==> src/rtl/uart_frame_decoder_if.sv <==
// Byte-stream input and command output handshakes of the UART frame decoder.
// The slave view belongs to the decoder; the master view belongs to its environment.
interface uart_frame_decoder_if;
  logic       rx_valid;
  logic       rx_ready;
  logic [7:0] rx_data;
  logic       cmd_valid;
  logic       cmd_ready;
  logic [7:0] cmd_op;
  logic [7:0] cmd_addr;
  logic [7:0] cmd_data;

  modport master (
    output rx_valid, rx_data, cmd_ready,
    input  rx_ready, cmd_valid, cmd_op, cmd_addr, cmd_data
  );

  modport slave (
    input  rx_valid, rx_data, cmd_ready,
    output rx_ready, cmd_valid, cmd_op, cmd_addr, cmd_data
  );
endinterface

==> src/rtl/uart_frame_decoder.sv <==
// Assembles [SYNC][OP][ADDR][DATA][CSUM] frames from a UART byte stream and issues
// checksum-validated commands, counting checksum failures and inter-byte timeouts.
module uart_frame_decoder #(
  parameter logic [7:0] SYNC_BYTE      = 8'hA5,
  parameter int         TIMEOUT_CYCLES = 500_000,
  parameter int         TO_WIDTH       = 20,
  parameter int         ERR_WIDTH      = 8
) (
  input  logic                 clk,
  input  logic                 rst_n,
  uart_frame_decoder_if.slave  bus,
  output logic                 busy,
  input  logic                 clr_err,
  output logic [ERR_WIDTH-1:0] err_csum_cnt,
  output logic [ERR_WIDTH-1:0] err_to_cnt
);

  typedef enum logic [2:0] {
    ST_HUNT,
    ST_GET_OP,
    ST_GET_ADDR,
    ST_GET_DATA,
    ST_GET_CSUM,
    ST_OUT
  } state_t;

  localparam bit                  TO_EN   = (TIMEOUT_CYCLES != 0);
  localparam logic [TO_WIDTH-1:0] TO_LAST = TO_WIDTH'(TIMEOUT_CYCLES - 1);

  state_t              state_reg;
  logic [7:0]          acc_reg;
  logic [7:0]          op_reg;
  logic [7:0]          addr_reg;
  logic [7:0]          data_reg;
  logic                cmd_valid_reg;
  logic [TO_WIDTH-1:0] to_cnt_reg;

  logic accept;
  logic in_get;
  logic to_expire;
  logic csum_fail;

  assign bus.rx_ready  = (state_reg != ST_OUT);
  assign bus.cmd_valid = cmd_valid_reg;
  assign bus.cmd_op    = op_reg;
  assign bus.cmd_addr  = addr_reg;
  assign bus.cmd_data  = data_reg;
  assign busy          = (state_reg != ST_HUNT);

  assign accept    = bus.rx_valid && bus.rx_ready;
  assign in_get    = (state_reg == ST_GET_OP)   || (state_reg == ST_GET_ADDR) ||
                     (state_reg == ST_GET_DATA) || (state_reg == ST_GET_CSUM);
  // An accepted byte in the expiry cycle beats the timeout.
  assign to_expire = TO_EN && in_get && !accept && (to_cnt_reg == TO_LAST);
  assign csum_fail = (state_reg == ST_GET_CSUM) && accept && (bus.rx_data != acc_reg);

  always_ff @(posedge clk or negedge rst_n) begin
    if (!rst_n) begin
      state_reg     <= ST_HUNT;
      acc_reg       <= 8'h00;
      op_reg        <= 8'h00;
      addr_reg      <= 8'h00;
      data_reg      <= 8'h00;
      cmd_valid_reg <= 1'b0;
      to_cnt_reg    <= '0;
    end else begin
      case (state_reg)
        ST_HUNT: begin
          if (accept && (bus.rx_data == SYNC_BYTE)) begin
            state_reg <= ST_GET_OP;
            acc_reg   <= 8'h00;
          end
        end
        ST_GET_OP: begin
          if (accept) begin
            op_reg    <= bus.rx_data;
            acc_reg   <= bus.rx_data;
            state_reg <= ST_GET_ADDR;
          end
        end
        ST_GET_ADDR: begin
          if (accept) begin
            addr_reg  <= bus.rx_data;
            acc_reg   <= acc_reg ^ bus.rx_data;
            state_reg <= ST_GET_DATA;
          end
        end
        ST_GET_DATA: begin
          if (accept) begin
            data_reg  <= bus.rx_data;
            acc_reg   <= acc_reg ^ bus.rx_data;
            state_reg <= ST_GET_CSUM;
          end
        end
        ST_GET_CSUM: begin
          if (accept) begin
            if (bus.rx_data == acc_reg) begin
              state_reg     <= ST_OUT;
              cmd_valid_reg <= 1'b1;
            end else begin
              state_reg <= ST_HUNT;
            end
          end
        end
        ST_OUT: begin
          if (cmd_valid_reg && bus.cmd_ready) begin
            cmd_valid_reg <= 1'b0;
            state_reg     <= ST_HUNT;
          end
        end
        default: begin
          state_reg     <= ST_HUNT;
          cmd_valid_reg <= 1'b0;
        end
      endcase

      if (to_expire) begin
        state_reg <= ST_HUNT;
      end

      // Idle counter only advances between bytes of a frame in progress.
      if (!TO_EN || !in_get || accept || to_expire) begin
        to_cnt_reg <= '0;
      end else begin
        to_cnt_reg <= to_cnt_reg + 1'b1;
      end
    end
  end

  // Index 0 counts checksum failures, index 1 counts timeouts.
  logic [1:0]           err_inc;
  logic [ERR_WIDTH-1:0] err_cnt_reg [2];

  assign err_inc = {to_expire, csum_fail};

  generate
    for (genvar gi = 0; gi < 2; gi++) begin : g_err_cnt
      always_ff @(posedge clk or negedge rst_n) begin
        if (!rst_n) begin
          err_cnt_reg[gi] <= '0;
        end else if (clr_err) begin
          err_cnt_reg[gi] <= '0;
        end else if (err_inc[gi] && (err_cnt_reg[gi] != '1)) begin
          err_cnt_reg[gi] <= err_cnt_reg[gi] + 1'b1;
        end
      end
    end
  endgenerate

  assign err_csum_cnt = err_cnt_reg[0];
  assign err_to_cnt   = err_cnt_reg[1];

endmodule

==> src/flat_wrapper.sv <==
// flat-port wrapper written by rule: the top's interface ports become plain ports
module uart_frame_decoder_flat 
#(
  parameter logic [7:0] SYNC_BYTE      = 8'hA5,
  parameter int         TIMEOUT_CYCLES = 500_000,
  parameter int         TO_WIDTH       = 20,
  parameter int         ERR_WIDTH      = 8
)
  (clk, rst_n, busy, clr_err, err_csum_cnt, err_to_cnt, bus_rx_valid, bus_rx_data, bus_cmd_ready, bus_rx_ready, bus_cmd_valid, bus_cmd_op, bus_cmd_addr, bus_cmd_data);
  uart_frame_decoder_if bus_i ();
  input  logic clk;
  input  logic rst_n;
  output logic busy;
  input  logic clr_err;
  output logic [ERR_WIDTH-1:0] err_csum_cnt;
  output logic [ERR_WIDTH-1:0] err_to_cnt;
  input wire logic [$bits(bus_i.rx_valid)-1:0] bus_rx_valid;
  input wire logic [$bits(bus_i.rx_data)-1:0] bus_rx_data;
  input wire logic [$bits(bus_i.cmd_ready)-1:0] bus_cmd_ready;
  output wire logic [$bits(bus_i.rx_ready)-1:0] bus_rx_ready;
  output wire logic [$bits(bus_i.cmd_valid)-1:0] bus_cmd_valid;
  output wire logic [$bits(bus_i.cmd_op)-1:0] bus_cmd_op;
  output wire logic [$bits(bus_i.cmd_addr)-1:0] bus_cmd_addr;
  output wire logic [$bits(bus_i.cmd_data)-1:0] bus_cmd_data;
  assign bus_i.rx_valid = bus_rx_valid;
  assign bus_i.rx_data = bus_rx_data;
  assign bus_i.cmd_ready = bus_cmd_ready;
  assign bus_rx_ready = bus_i.rx_ready;
  assign bus_cmd_valid = bus_i.cmd_valid;
  assign bus_cmd_op = bus_i.cmd_op;
  assign bus_cmd_addr = bus_i.cmd_addr;
  assign bus_cmd_data = bus_i.cmd_data;
  uart_frame_decoder #(.SYNC_BYTE(SYNC_BYTE), .TIMEOUT_CYCLES(TIMEOUT_CYCLES), .TO_WIDTH(TO_WIDTH), .ERR_WIDTH(ERR_WIDTH)) u_core (.clk(clk), .rst_n(rst_n), .bus(bus_i), .busy(busy), .clr_err(clr_err), .err_csum_cnt(err_csum_cnt), .err_to_cnt(err_to_cnt));
endmodule
==> config.mk <==
export PLATFORM = ihp-sg13g2
export DESIGN_NAME = uart_frame_decoder_flat
export DESIGN_NICKNAME = d
export VERILOG_FILES = /design/src/rtl/uart_frame_decoder_if.sv /design/src/rtl/uart_frame_decoder.sv /design/src/flat_wrapper.sv
export SDC_FILE = /design/constraint.sdc
export NUM_CORES = 1
export LEC_CHECK = 0
export ABC_AREA = 1
export BUFFER_PORTS_ARGS = -buffer_cell sg13g2_buf_2
export CORE_ASPECT_RATIO = 1.4
export CORE_UTILIZATION = 52
export CTS_BUF_LIST = sg13g2_buf_8
export CTS_CLUSTER_SIZE = 5
export DETAILED_ROUTE_END_ITERATION = 6
export PLACE_DENSITY = 0.79
export SYNTH_ARGS = -nofsm -noshare
export SYNTH_HDL_FRONTEND = slang
export SYNTH_SLANG_ARGS = --single-unit
==> constraint.sdc <==
create_clock -name clk -period 1.7 [get_ports clk]
set_clock_uncertainty 0.05 [all_clocks]
set_input_delay 0.085 -clock clk [delete_from_list [all_inputs] [get_ports clk]]
set_output_delay 0.085 -clock clk [all_outputs]
set_load 0.01 [all_outputs]
# == Yosys cells after proc, flatten, opt, wreduce, memory -nomap -nowiden ==
# Cells that the tools add are included.
# word_totals
reg_bits,72
in_bits,13
output_inout_bits,43
word_cells,89
# classes
addsub,3
eq_ne,24
mux,22
bitwise_logic,2
n_reduce_logical,29
# ops
operator,n
$mux W8,7
$mux W3,8
$pmux W8 S3,1
$add A20 B1 Y20 const B,1
$eq A20 B19 Y1 const B,1
$mux W20,1
$ne A3 B1 Y1 const B,6
$pmux W3 S6,1
$add A8 B1 Y8 const B,2
$ne A8 B8 Y1 const B,2
$ne A2 B1 Y1 const B,5
$logic_and A1 B1 Y1,9
$eq A8 B8 Y1,1
$eq A8 B8 Y1 const B,1
$ne A8 B8 Y1,1
$reduce_and A4 Y1,2
$xor A8 B8 Y8,1
$eq A3 B2 Y1 const B,2
$eq A3 B3 Y1 const B,2
$reduce_and A2 Y1,3
$reduce_and A6 Y1,1
$reduce_bool A3 Y1,2
$logic_or A1 B1 Y1,5
$reduce_bool A2 Y1,2
10 further kinds,13

# == Logic depth before layout (Yosys ltp) ==
# Gate-level depths: netlist of the first run.
# logic_depth
ltp_word,9
ltp_mapped,15
depth_no_buf,15

# == Least setup slack after synthesis of the first run ==
# OpenSTA, ideal clock, no wires.
# synth_path
path_kind,register to register
startpoint,register u_core.to_cnt_reg[0]
endpoint,register u_core.to_cnt_reg[19]
setup_ns,0.119
arrival_ns,1.450
required_time_ns,1.531
path_slack_ns,0.081
stages_incl_launch_ff,12
path_buffers,0
period_less_slack_ns,1.619
cell_sequence,dfrbpq_1 nand2_2 nor3_2 nand4_1 nor3_2 nand3_1 nor3_2 nand3_1 nor3_2 nand2_2 nand2_2 nor2b_2
# synth_between
elab_chain_cells,4
word_cells_on_any_way,5
cone_classes,add/sub (1); eq/ne (1); mux (1); reduce/logical (2)
# synth_rtl
item,line,text
"start, declared",uart_frame_decoder.sv:36,logic [TO_WIDTH-1:0] to_cnt_reg;
"start signal, assigned",uart_frame_decoder.sv:125,to_cnt_reg <= to_cnt_reg + 1'b1;
"parallel branches: the longest is 3 deep, another holds $add A20 B1 Y20",-,
$mux W20 (*),uart_frame_decoder.sv:122,if (!TO_EN || !in_get || accept || to_expire) begin
# Mark *: on every way between the ends.
# A chain may end at the register's enable or synchronous reset.

# == Final worst setup path of the first run ==
# layout_path
startpoint,register u_core.to_cnt_reg[0]
endpoint,register u_core.to_cnt_reg[17]
# The elaborated chain is that of the path after synthesis.

==> results.md, run 1 <==
- Fmax: 598 MHz
- WL per Instance: 21.9 um
- Worst Path Arrival: 1.72 ns
- FF+latch count, synth: 72
- CP delay by family, top: simple AND/OR/NAND/NOR gates
- Failing checks: max-fanout violations
- Initial core utilization: 53.7%
- Vias in the first global route: 2961
- Worst slew pin tran: 0.343 ns
- Clock transition at the registers of the reported paths: 0.03 ns
- Max-fanout violation count: 1
- Tot Pwr: 5.20 mW
- Sequential area share after synthesis: 57.7%
- Final worst-path cycle share: 98.4%
- Overflow after GRT: 0
- Critical Path Max Stage Delay: 0.19 ns
- Pwr dens: 704 nW/um2
- Crit-path most repeated cell: nor3_2
- Final Hold Fails: 0
- Setup CP Type: flop to flop
- Area Growth Syn to Fin: 20.9%
- Synth Net Count: 398
- Synthesized area per cell: 15.9 um2
- Slew Limit Fails: 0
- Clock Path Buffers: 2
- Max FFs per register: 20
- Min Clock Period, post-route: 1.67 ns
- Clock Latency Late Sink: 0.22 ns
- Fin area: 7390 um2
- Final setup vio count: 0
- Antenna violations before repair: 0
- Row cnt: 33
- Worst R2R Setup Slack: 0.03 ns
- CP max FO: 3
- Die footprint: 20700 um2
- Leakage Power: 290 nW
- CTS tree: done
- Share of layout cells above drive strength 1: 17.9%
- DRC: 0
- RSZ-0062 raised after global routing: yes
- Vias/cell: 5.87
- Max_cap viols: 0
- Core Box Area: 11400 um2
- Die H: 163 um
- Largest net degree at the start of global routing: 17
- Placer Congestion: 0.483
- First-pass GRT wire length: 17.9 mm
- Root Buffer: buf_8
- CP required: 1.75 ns
- Cell depth of the worst hold path: 3
- Num CTS Buffers: 17
- H-tree levels: 4
- Max_slew headroom: 86.3%
- Synth Warn #: 1
- Antenna-violating nets left: 0
- Cell Area, Synth: 6110 um2
- Vias: 2953
- DR pass1 iterations: 4
- Placed Area: 6820 um2
- Status: complete, but fails checks
- Detailed Route WL: 11.0 mm
- Ports: 56
- WP buf/inv: 1
- Antenna Cells: 0
- Yosys cell types: 23
- Worst r2r dst: u_core.to_cnt_reg[17]
- Starting DRC count in detailed routing: 142
- Endpoint, Worst Hold: u_core.acc_reg[4]
- Element type at the critical path start: flop
- Total track usage: 7.75%
- CTS sink count: 72
- Maximum vdd drop: 4610 uV
- Cell count after synthesis: 385
- Tap cells: 0
- Nets: 510
- Port Buffers: 55
- R2R cell count: 12
- Die X: 127 um
- Critical Path End Type: flop
- Critical-path top delay cell: dfrbpq_2
- Worst hold start: bus_rx_data[4]
- Worst hold path class: input pin to flop
- Cells along the critical path: nand2_2, nor3_2, nand4_1, nor3_2, nand3_1, nor3_2, nand3_1, buf_2, nor2_2, and2_1, nor2_1, nor3_1
- HPWL Detailed: 8.55 mm
- FF-to-FF Start: u_core.to_cnt_reg[0]
-- worst reg2reg max path, stage delays in order (launching register included) --
cell and delay (ns):
dfrbpq_2 0.19, nand2_2 0.07, nor3_2 0.12, nand4_1 0.16
nor3_2 0.12, nand3_1 0.13, nor3_2 0.12, nand3_1 0.16
buf_2 0.12, nor2_2 0.08, and2_1 0.11, nor2_1 0.04
nor3_1 0.07
-- how the worst max path moves through the flow --
stage	start	endpoint	slack, ns	cells after the start
2_1_floorplan	u_core.to_cnt_reg[0]	u_core.to_cnt_reg[19]	0.08	11
3_3_place_gp	u_core.to_cnt_reg[0]	u_core.to_cnt_reg[19]	0.08	11
3_5_place_dp	u_core.to_cnt_reg[0]	u_core.to_cnt_reg[19]	0.0004	11
4_1_cts	u_core.to_cnt_reg[0]	u_core.to_cnt_reg[19]	0.02	11
5_1_grt	u_core.to_cnt_reg[0]	u_core.to_cnt_reg[17]	-0.07	12
6_report	u_core.to_cnt_reg[0]	u_core.to_cnt_reg[17]	0.03	12
-- per-layer routing --
layer	up-vias	wire length, um	track usage [%]
Metal5	-	0	0
Metal4	0	231	0.183
Metal3	49	4620	11.7
Metal2	1345	6180	20.1
Metal1	1559	-	-
-- kinds of logic after synthesis --
| family | count (synthesis) | share of synthesized area, % |
|---|---|---|
| simple gates | 180 | 24.9 |
| flops | 72 | 57.7 |
| compound gates | 64 | 9.82 |
| buf+inv | 61 | 5.67 |
| xor+xnor | 8 | 1.90 |
-- layout make-up --
type	count	area (um2)
flip-flops and latches	72	3530
fillers	569	3990
repair buffers	101	862
multi-input cells	252	2260
clock buffers	17	401
inverters	53	290
clock inverters	8	43.5
-- layout by cell type (no fill, tap or decap), types with 3 or more instances in the layout --
master / Yosys / routed
buf_2: 0 / 57
inv_1: 53 / 60
nor3_1: 35 / 34
nand3_1: 14 / 14
dfrbpq_1: 72 / 70
nor2b_1: 3 / 3
buf_1: 8 / 42
nor3_2: 4 / 5
a22oi_1: 8 / 8
nor2_1: 55 / 55
xor2_1: 8 / 8
o21ai_1: 36 / 36
nand2_2: 3 / 4
nor4_1: 6 / 5
buf_8: 0 / 18
a21oi_1: 19 / 19
and2_1: 3 / 3
nand2b_1: 4 / 4
nand4_1: 6 / 6
nand2_1: 43 / 42
-- cell usage after synthesis --
library cell   n  area, um2
nand3b_1       1       12.7
and2_1         3       27.2
nand3_1       14        127
nor3_1        35        318
nor2b_1        3       27.2
nor2_2         1       10.9
nor3_2         4       65.3
nor4_1         6       65.3
nor2_1        55        399
nand2b_1       4       36.3
and3_1         1       12.7
dfrbpq_1      72       3530
nand2_1       43        312
a22oi_1        8       86.8
nand2_2        3       32.7
a221oi_1       1       14.5
buf_1          8       58.1
nor2b_2        1       12.7
o21ai_1       36        327
inv_1         53        288
nand4_1        6       65.3
a21oi_1       19        172
xor2_1         8        116
-- power by group --
group	internal [mW]	switching, mW
registers	2.85	0.148
logic	0.425	0.586
clock network	0.740	0.450
-- repair_timing --
item	in CTS	in global routing
setup buffers	1	10
pin swaps	1	9
endpoints found under the setup margin	1	6
hold buffers	1	0
endpoints found under the hold margin	3	0
gates resized for setup	0	7
-- metrics by stage --
stage / setup slack (ns) / setup TNS (ns) / hold slack (ns) / utilization, % / std cells
finish: 0.0268 / 0 / 0.0466 / 65.0 / 503
global route: -0.0720 / -0.203 / 0.0259 / 65.0 / 503
CTS: 0.0164 / 0 / 0.0410 / 64.1 / 493
detailed placement: 0.000366 / 0 / 0.218 / 60.0 / 466
global placement: 0.0796 / 0 / 0.205 / 60.0 / 466
floorplan: 0.0807 / 0 / 0.0937 / - / 385
(Power assumes the default switching activity.)
==> inputs of run 2 (changes only) <==
SETUP_SLACK_MARGIN = 0.5   (was default)
==> results.md, run 2 (synthesis gave the netlist of run 1 again) <==
- Antenna violations before repair: 0
- Leakage Power: 236 nW
- CTS tree: done
- Pwr dens: 644 nW/um2
- Critical-path top delay cell: dfrbpq_2
- Placed Area: 6840 um2
- Slew Limit Fails: 0
- Share of layout cells above drive strength 1: 38.9%
- Area Growth Syn to Fin: 41.3%
- CP delay by family, top: buffers and inverters
- First-pass GRT wire length: 20.5 mm
- Detailed Route WL: 15.0 mm
- Port Buffers: 55
- Clock Path Buffers: 2
- DRC: 0
- Final worst slack: -0.0365 ns
- Nets: 591
- Antenna-violating nets left: 0
- Max_slew headroom: 90.4%
- CTS sink count: 72
- Worst hold path class: input pin to flop
- RSZ-0062 raised after global routing: yes
- Fmax: 576 MHz
- Ports: 56
- CP max FO: 2
- Die H: 163 um
- Antenna Cells: 0
- Max-fanout violation count: 1
- CP required: 1.75 ns
- Status: complete, but fails checks
- Final worst-path cycle share: 102%
- Num CTS Buffers: 17
- Setup CP Type: flop to flop
- Worst slew pin tran: 0.242 ns
- Critical Path End Type: flop
- Commonest non-fill, non-tap cell in the layout: buf_1
- Max FFs per register: 20
- Total track usage: 8.86%
- Vias/cell: 6.09
- Clock Latency Late Sink: 0.22 ns
- Vias: 3597
- Vias in the first global route: 3175
- Fin area: 8640 um2
- Core Box Area: 11400 um2
- Largest net degree at the start of global routing: 17
- H-tree levels: 4
- HPWL Detailed: 8.79 mm
- Crit-path most repeated cell: buf_1
- Initial core utilization: 53.7%
- Min Clock Period, post-route: 1.74 ns
- WP buf/inv: 12
- Clock transition at the registers of the reported paths: 0.03 ns
- Failing checks: max-fanout violations, negative setup slack
- DR pass1 iterations: 5
- Die X: 127 um
- Max_cap viols: 0
- Cells along the critical path: nand2_2, nor3_2, nand4_1, buf_1, buf_2, buf_2, buf_1, buf_1, buf_1, buf_1, buf_1, buf_1, buf_1, buf_2, nor2_2, buf_1, nor3_2
- Element type at the critical path start: flop
- Utilization after layout: 76.0%
- Final Hold Fails: 0
- Die footprint: 20700 um2
- Maximum vdd drop: 6710 uV
- Critical Path Max Stage Delay: 0.19 ns
- Overflow after GRT: 0
- Tap cells: 0
- Starting DRC count in detailed routing: 251
- Root Buffer: buf_8
- Final setup vio count: 2
- Row cnt: 33
- Placer Congestion: 0.456
- Most frequent cells in the layout: buf_1 (98), buf_2 (77), dfrbpq_1 (52), inv_1 (44), o21ai_1 (36)
- WL per Instance: 25.4 um
- Worst Path Arrival: 1.79 ns
[run 2: final timing paths]
| check | startpoint | to | slack, ns | cells past startpoint |
|---|---|---|---|---|
| max | u_core.to_cnt_reg[1] | u_core.to_cnt_reg[7] | -0.04 | 17 |
| min | bus_rx_data[3] | u_core.bus.cmd_addr[3] | 0.04 | 3 |
| max reg2reg | u_core.to_cnt_reg[1] | u_core.to_cnt_reg[7] | -0.04 | 17 |
| min reg2reg | u_core.bus.cmd_op[1] | u_core.bus.cmd_op[1] | 0.24 | 2 |
| max in group asynchronous | rst_n | u_core.acc_reg[3] | 1.05 | 3 |
| min in group asynchronous | rst_n | u_core.to_cnt_reg[19] | 0.07 | 1 |
[run 2: repair_timing]
action                     in CTS  in global routing
pin swaps                      37                 45
setup endpoints to repair      41                 46
hold endpoints to repair        2                  0
gates resized for setup        56                 77
hold buffers                    1                  0
setup buffers                  73                 27
[run 2: layer usage]
layer | track usage (%) | routed length [um]
Metal2 | 25.5 | 8440
Metal3 | 11.6 | 5260
Metal4 | 0.115 | 1310
Metal5 | 0 | 0
[run 2: report_power, final]
part / total [mW] / switching, mW / internal (mW)
Sequential: 3.02 / 0.156 / 2.86
Clock: 1.25 / 0.495 / 0.754
Combinational: 1.30 / 0.741 / 0.558
Total: 5.57 / 1.39 / 4.18
[run 2: cell type report]
cell class | count | area (um2)
Inverter | 53 | 350
Clock buffer | 17 | 401
Sequential cell | 72 | 3560
Fill cell | 460 | 2730
Multi-Input combinational cell | 252 | 2660
Clock inverter | 15 | 81.6
Timing Repair Buffer | 182 | 1590
[run 2: worst register-to-register path, delay by kind of cell, from the launching register on]
kind          cells  stage delay (ns)
buf+inv          12             0.90
flops             1             0.19
simple gates      5             0.49
[run 2: metrics by stage]
| step | power (mW) | setup slack [ns] | std cells | setup TNS, ns | hold WS, ns |
|---|---|---|---|---|---|
| 2_1_floorplan | 3.58 | 0.0840 | 385 | 0 | 0.0937 |
| 3_3_place_gp | 3.97 | 0.0803 | 458 | 0 | 0.205 |
| 3_5_place_dp | 4.02 | -0.00639 | 458 | -0.00639 | 0.211 |
| 4_1_cts | 5.36 | 0.150 | 564 | 0 | 0.0427 |
| 5_1_grt | 5.80 | -0.157 | 591 | -1.22 | 0.0440 |
| 6_report | 5.57 | -0.0365 | 591 | -0.0557 | 0.0422 |
==> inputs of run 3 (changes only) <==
CORE_UTILIZATION = 51   (was 52)
CTS_BUF_LIST = default   (was sg13g2_buf_8)
PLACE_DENSITY = 0.78   (was 0.79)
==> results.md, run 3 (synthesis gave the netlist of run 1 again) <==
- FF-to-FF Start: u_core.to_cnt_reg[0]
- Max FFs per register: 20
- Final Hold Fails: 0
- CP max FO: 3
- Leakage Power: 240 nW
- Num CTS Buffers: 17
- First-pass GRT wire length: 20.7 mm
- Die H: 165 um
- Metal3 Use GR: 12.2%
- Antenna-violating nets left: 0
- Pwr dens: 648 nW/um2
- Overflow after GRT: 0
- Worst Path Arrival: 1.92 ns
- Worst r2r dst: u_core.to_cnt_reg[11]
- Metal2 Resource Use GR: 24.3%
- Tap cells: 0
- Final setup vio count: 5
- Fin area: 8840 um2
- HPWL Detailed: 8.53 mm
- Cell depth of the worst hold path: 4
- Worst slew pin tran: 0.229 ns
- Antenna Cells: 0
- Vias: 3691
- Row cnt: 33
- CTS sink count: 72
- Die X: 128 um
- Port Buffers: 55
- H-tree levels: 4
- Commonest non-fill, non-tap cell in the layout: buf_1
- GR peak layer: Metal2
- Worst slack at placement: 0.0546 ns
- Area Growth Syn to Fin: 44.6%
- Vias/cell: 5.98
- Die footprint: 21000 um2
- Status: complete, but fails checks
- Max_slew headroom: 90.9%
- Antenna violations before repair: 0
- Nets: 617
- Max-fanout violation count: 1
- Maximum vdd drop: 6530 uV
- Share of layout cells above drive strength 1: 37.4%
- Placer Congestion: 0.471
- Tot Pwr: 5.73 mW
- Worst hold start: bus_rx_valid
- Vias in the first global route: 3240
- Most frequent cells in the layout: buf_1 (121), buf_2 (79), dfrbpq_1 (51), o21ai_1 (36), inv_1 (35)
- Fillcell total: 439
- DR pass1 iterations: 5
- Worst hold path class: input pin to flop
- Utilization after layout: 76.9%
- Final worst slack: -0.0449 ns
- Max_cap viols: 0
- Largest net degree at the start of global routing: 17
- Slew Limit Fails: 0
- Non-filler cells, final: 617
- Hold WS: 0.0430 ns
- Setup CP Type: flop to flop
- Root Buffer: buf_4
- Core Box Area: 11500 um2
- Clock Latency Late Sink: 0.34 ns
- DRC: 0
- RSZ-0062 raised after global routing: yes
- Total track usage: 8.89%
- Metal4 usage: 0.541%
- Starting DRC count in detailed routing: 299
- Clock transition at the registers of the reported paths: 0.03 ns
- Critical Path End Type: flop
- CP required: 1.87 ns
- Min Clock Period, post-route: 1.74 ns
- Setup tns final: -0.158 ns
- Endpoint, Worst Hold: u_core.bus.cmd_addr[1]
- Fmax: 573 MHz
- R2R cell count: 15
- Element type at the critical path start: flop
- Cell count after placement: 461
- Detailed Route WL: 14.9 mm
- CTS tree: done
- Initial core utilization: 53.2%
- Worst R2R Setup Slack: -0.04 ns
- Final worst-path cycle share: 103%
- Failing checks: max-fanout violations, negative setup slack
- Ports: 56
- Placed Area: 6870 um2
- Clock Path Buffers: 2
- WL per Instance: 24.1 um
-- run 3: cell types whose count changed in the layout (fill, tap and decap cells not counted), sizes merged --
cell,delta
dlygate4sd2,+3
dlygate4sd3,+7
buf,+23
inv,-7
-- run 3: layer usage --
layer   routed length, um  vias to the layer above
Metal1                  -                     1786
Metal2               7860                     1718
Metal3               5690                      187
Metal4               1320                        0
Metal5                  0                        -
-- run 3: worst max path at each step --
stage / start / slack [ns] / endpoint / cells after the start
6_report: u_core.to_cnt_reg[0] / -0.04 / u_core.to_cnt_reg[11] / 15
3_3_place_gp: u_core.to_cnt_reg[1] / 0.10 / u_core.to_cnt_reg[19] / 11
3_5_place_dp: u_core.to_cnt_reg[1] / 0.05 / u_core.to_cnt_reg[19] / 11
5_1_grt: u_core.to_cnt_reg[0] / -0.14 / u_core.to_cnt_reg[18] / 11
4_1_cts: u_core.to_cnt_reg[1] / 0.11 / u_core.to_cnt_reg[19] / 11
2_1_floorplan: u_core.to_cnt_reg[1] / 0.08 / u_core.to_cnt_reg[19] / 11
-- run 3: critical path: stages (launching register included) --
cell and delay (ns):
dfrbpq_2 0.20, nand2_2 0.06, nor3_2 0.11, nand4_1 0.18, nor3_2 0.15, nand3_1 0.15, buf_1 0.10, buf_2 0.07
buf_2 0.07, buf_2 0.07, buf_1 0.06, buf_1 0.06, buf_2 0.08, nor2_2 0.08, buf_2 0.09, nor3_2 0.03
-- run 3: area by class of cell --
cell class                 count  area (um2)  area share (%)
clock buffer                  24         443            5.01
inverter                      53         368            4.17
clock inverter                 8        43.5           0.493
timing repair buffer         208        1800            20.4
sequential                    72        3570            40.3
multi-input combinational    252        2620            29.6
-- run 3: power breakdown --
part	total, mW	switching (mW)	internal [mW]
clock	1.25	0.485	0.770
combinational	1.45	0.801	0.646
sequential	3.03	0.158	2.87
total	5.73	1.44	4.29
-- run 3: what timing repair did --
action / 4_1_cts / 5_1_grt
resized for setup: 47 / 91
pin swaps: 34 / 46
gates cloned: 0 / 0
endpoints found under the hold margin: 39 / 0
setup buffers: 58 / 55
endpoints found under the setup margin: 42 / 46
hold buffers: 11 / 0
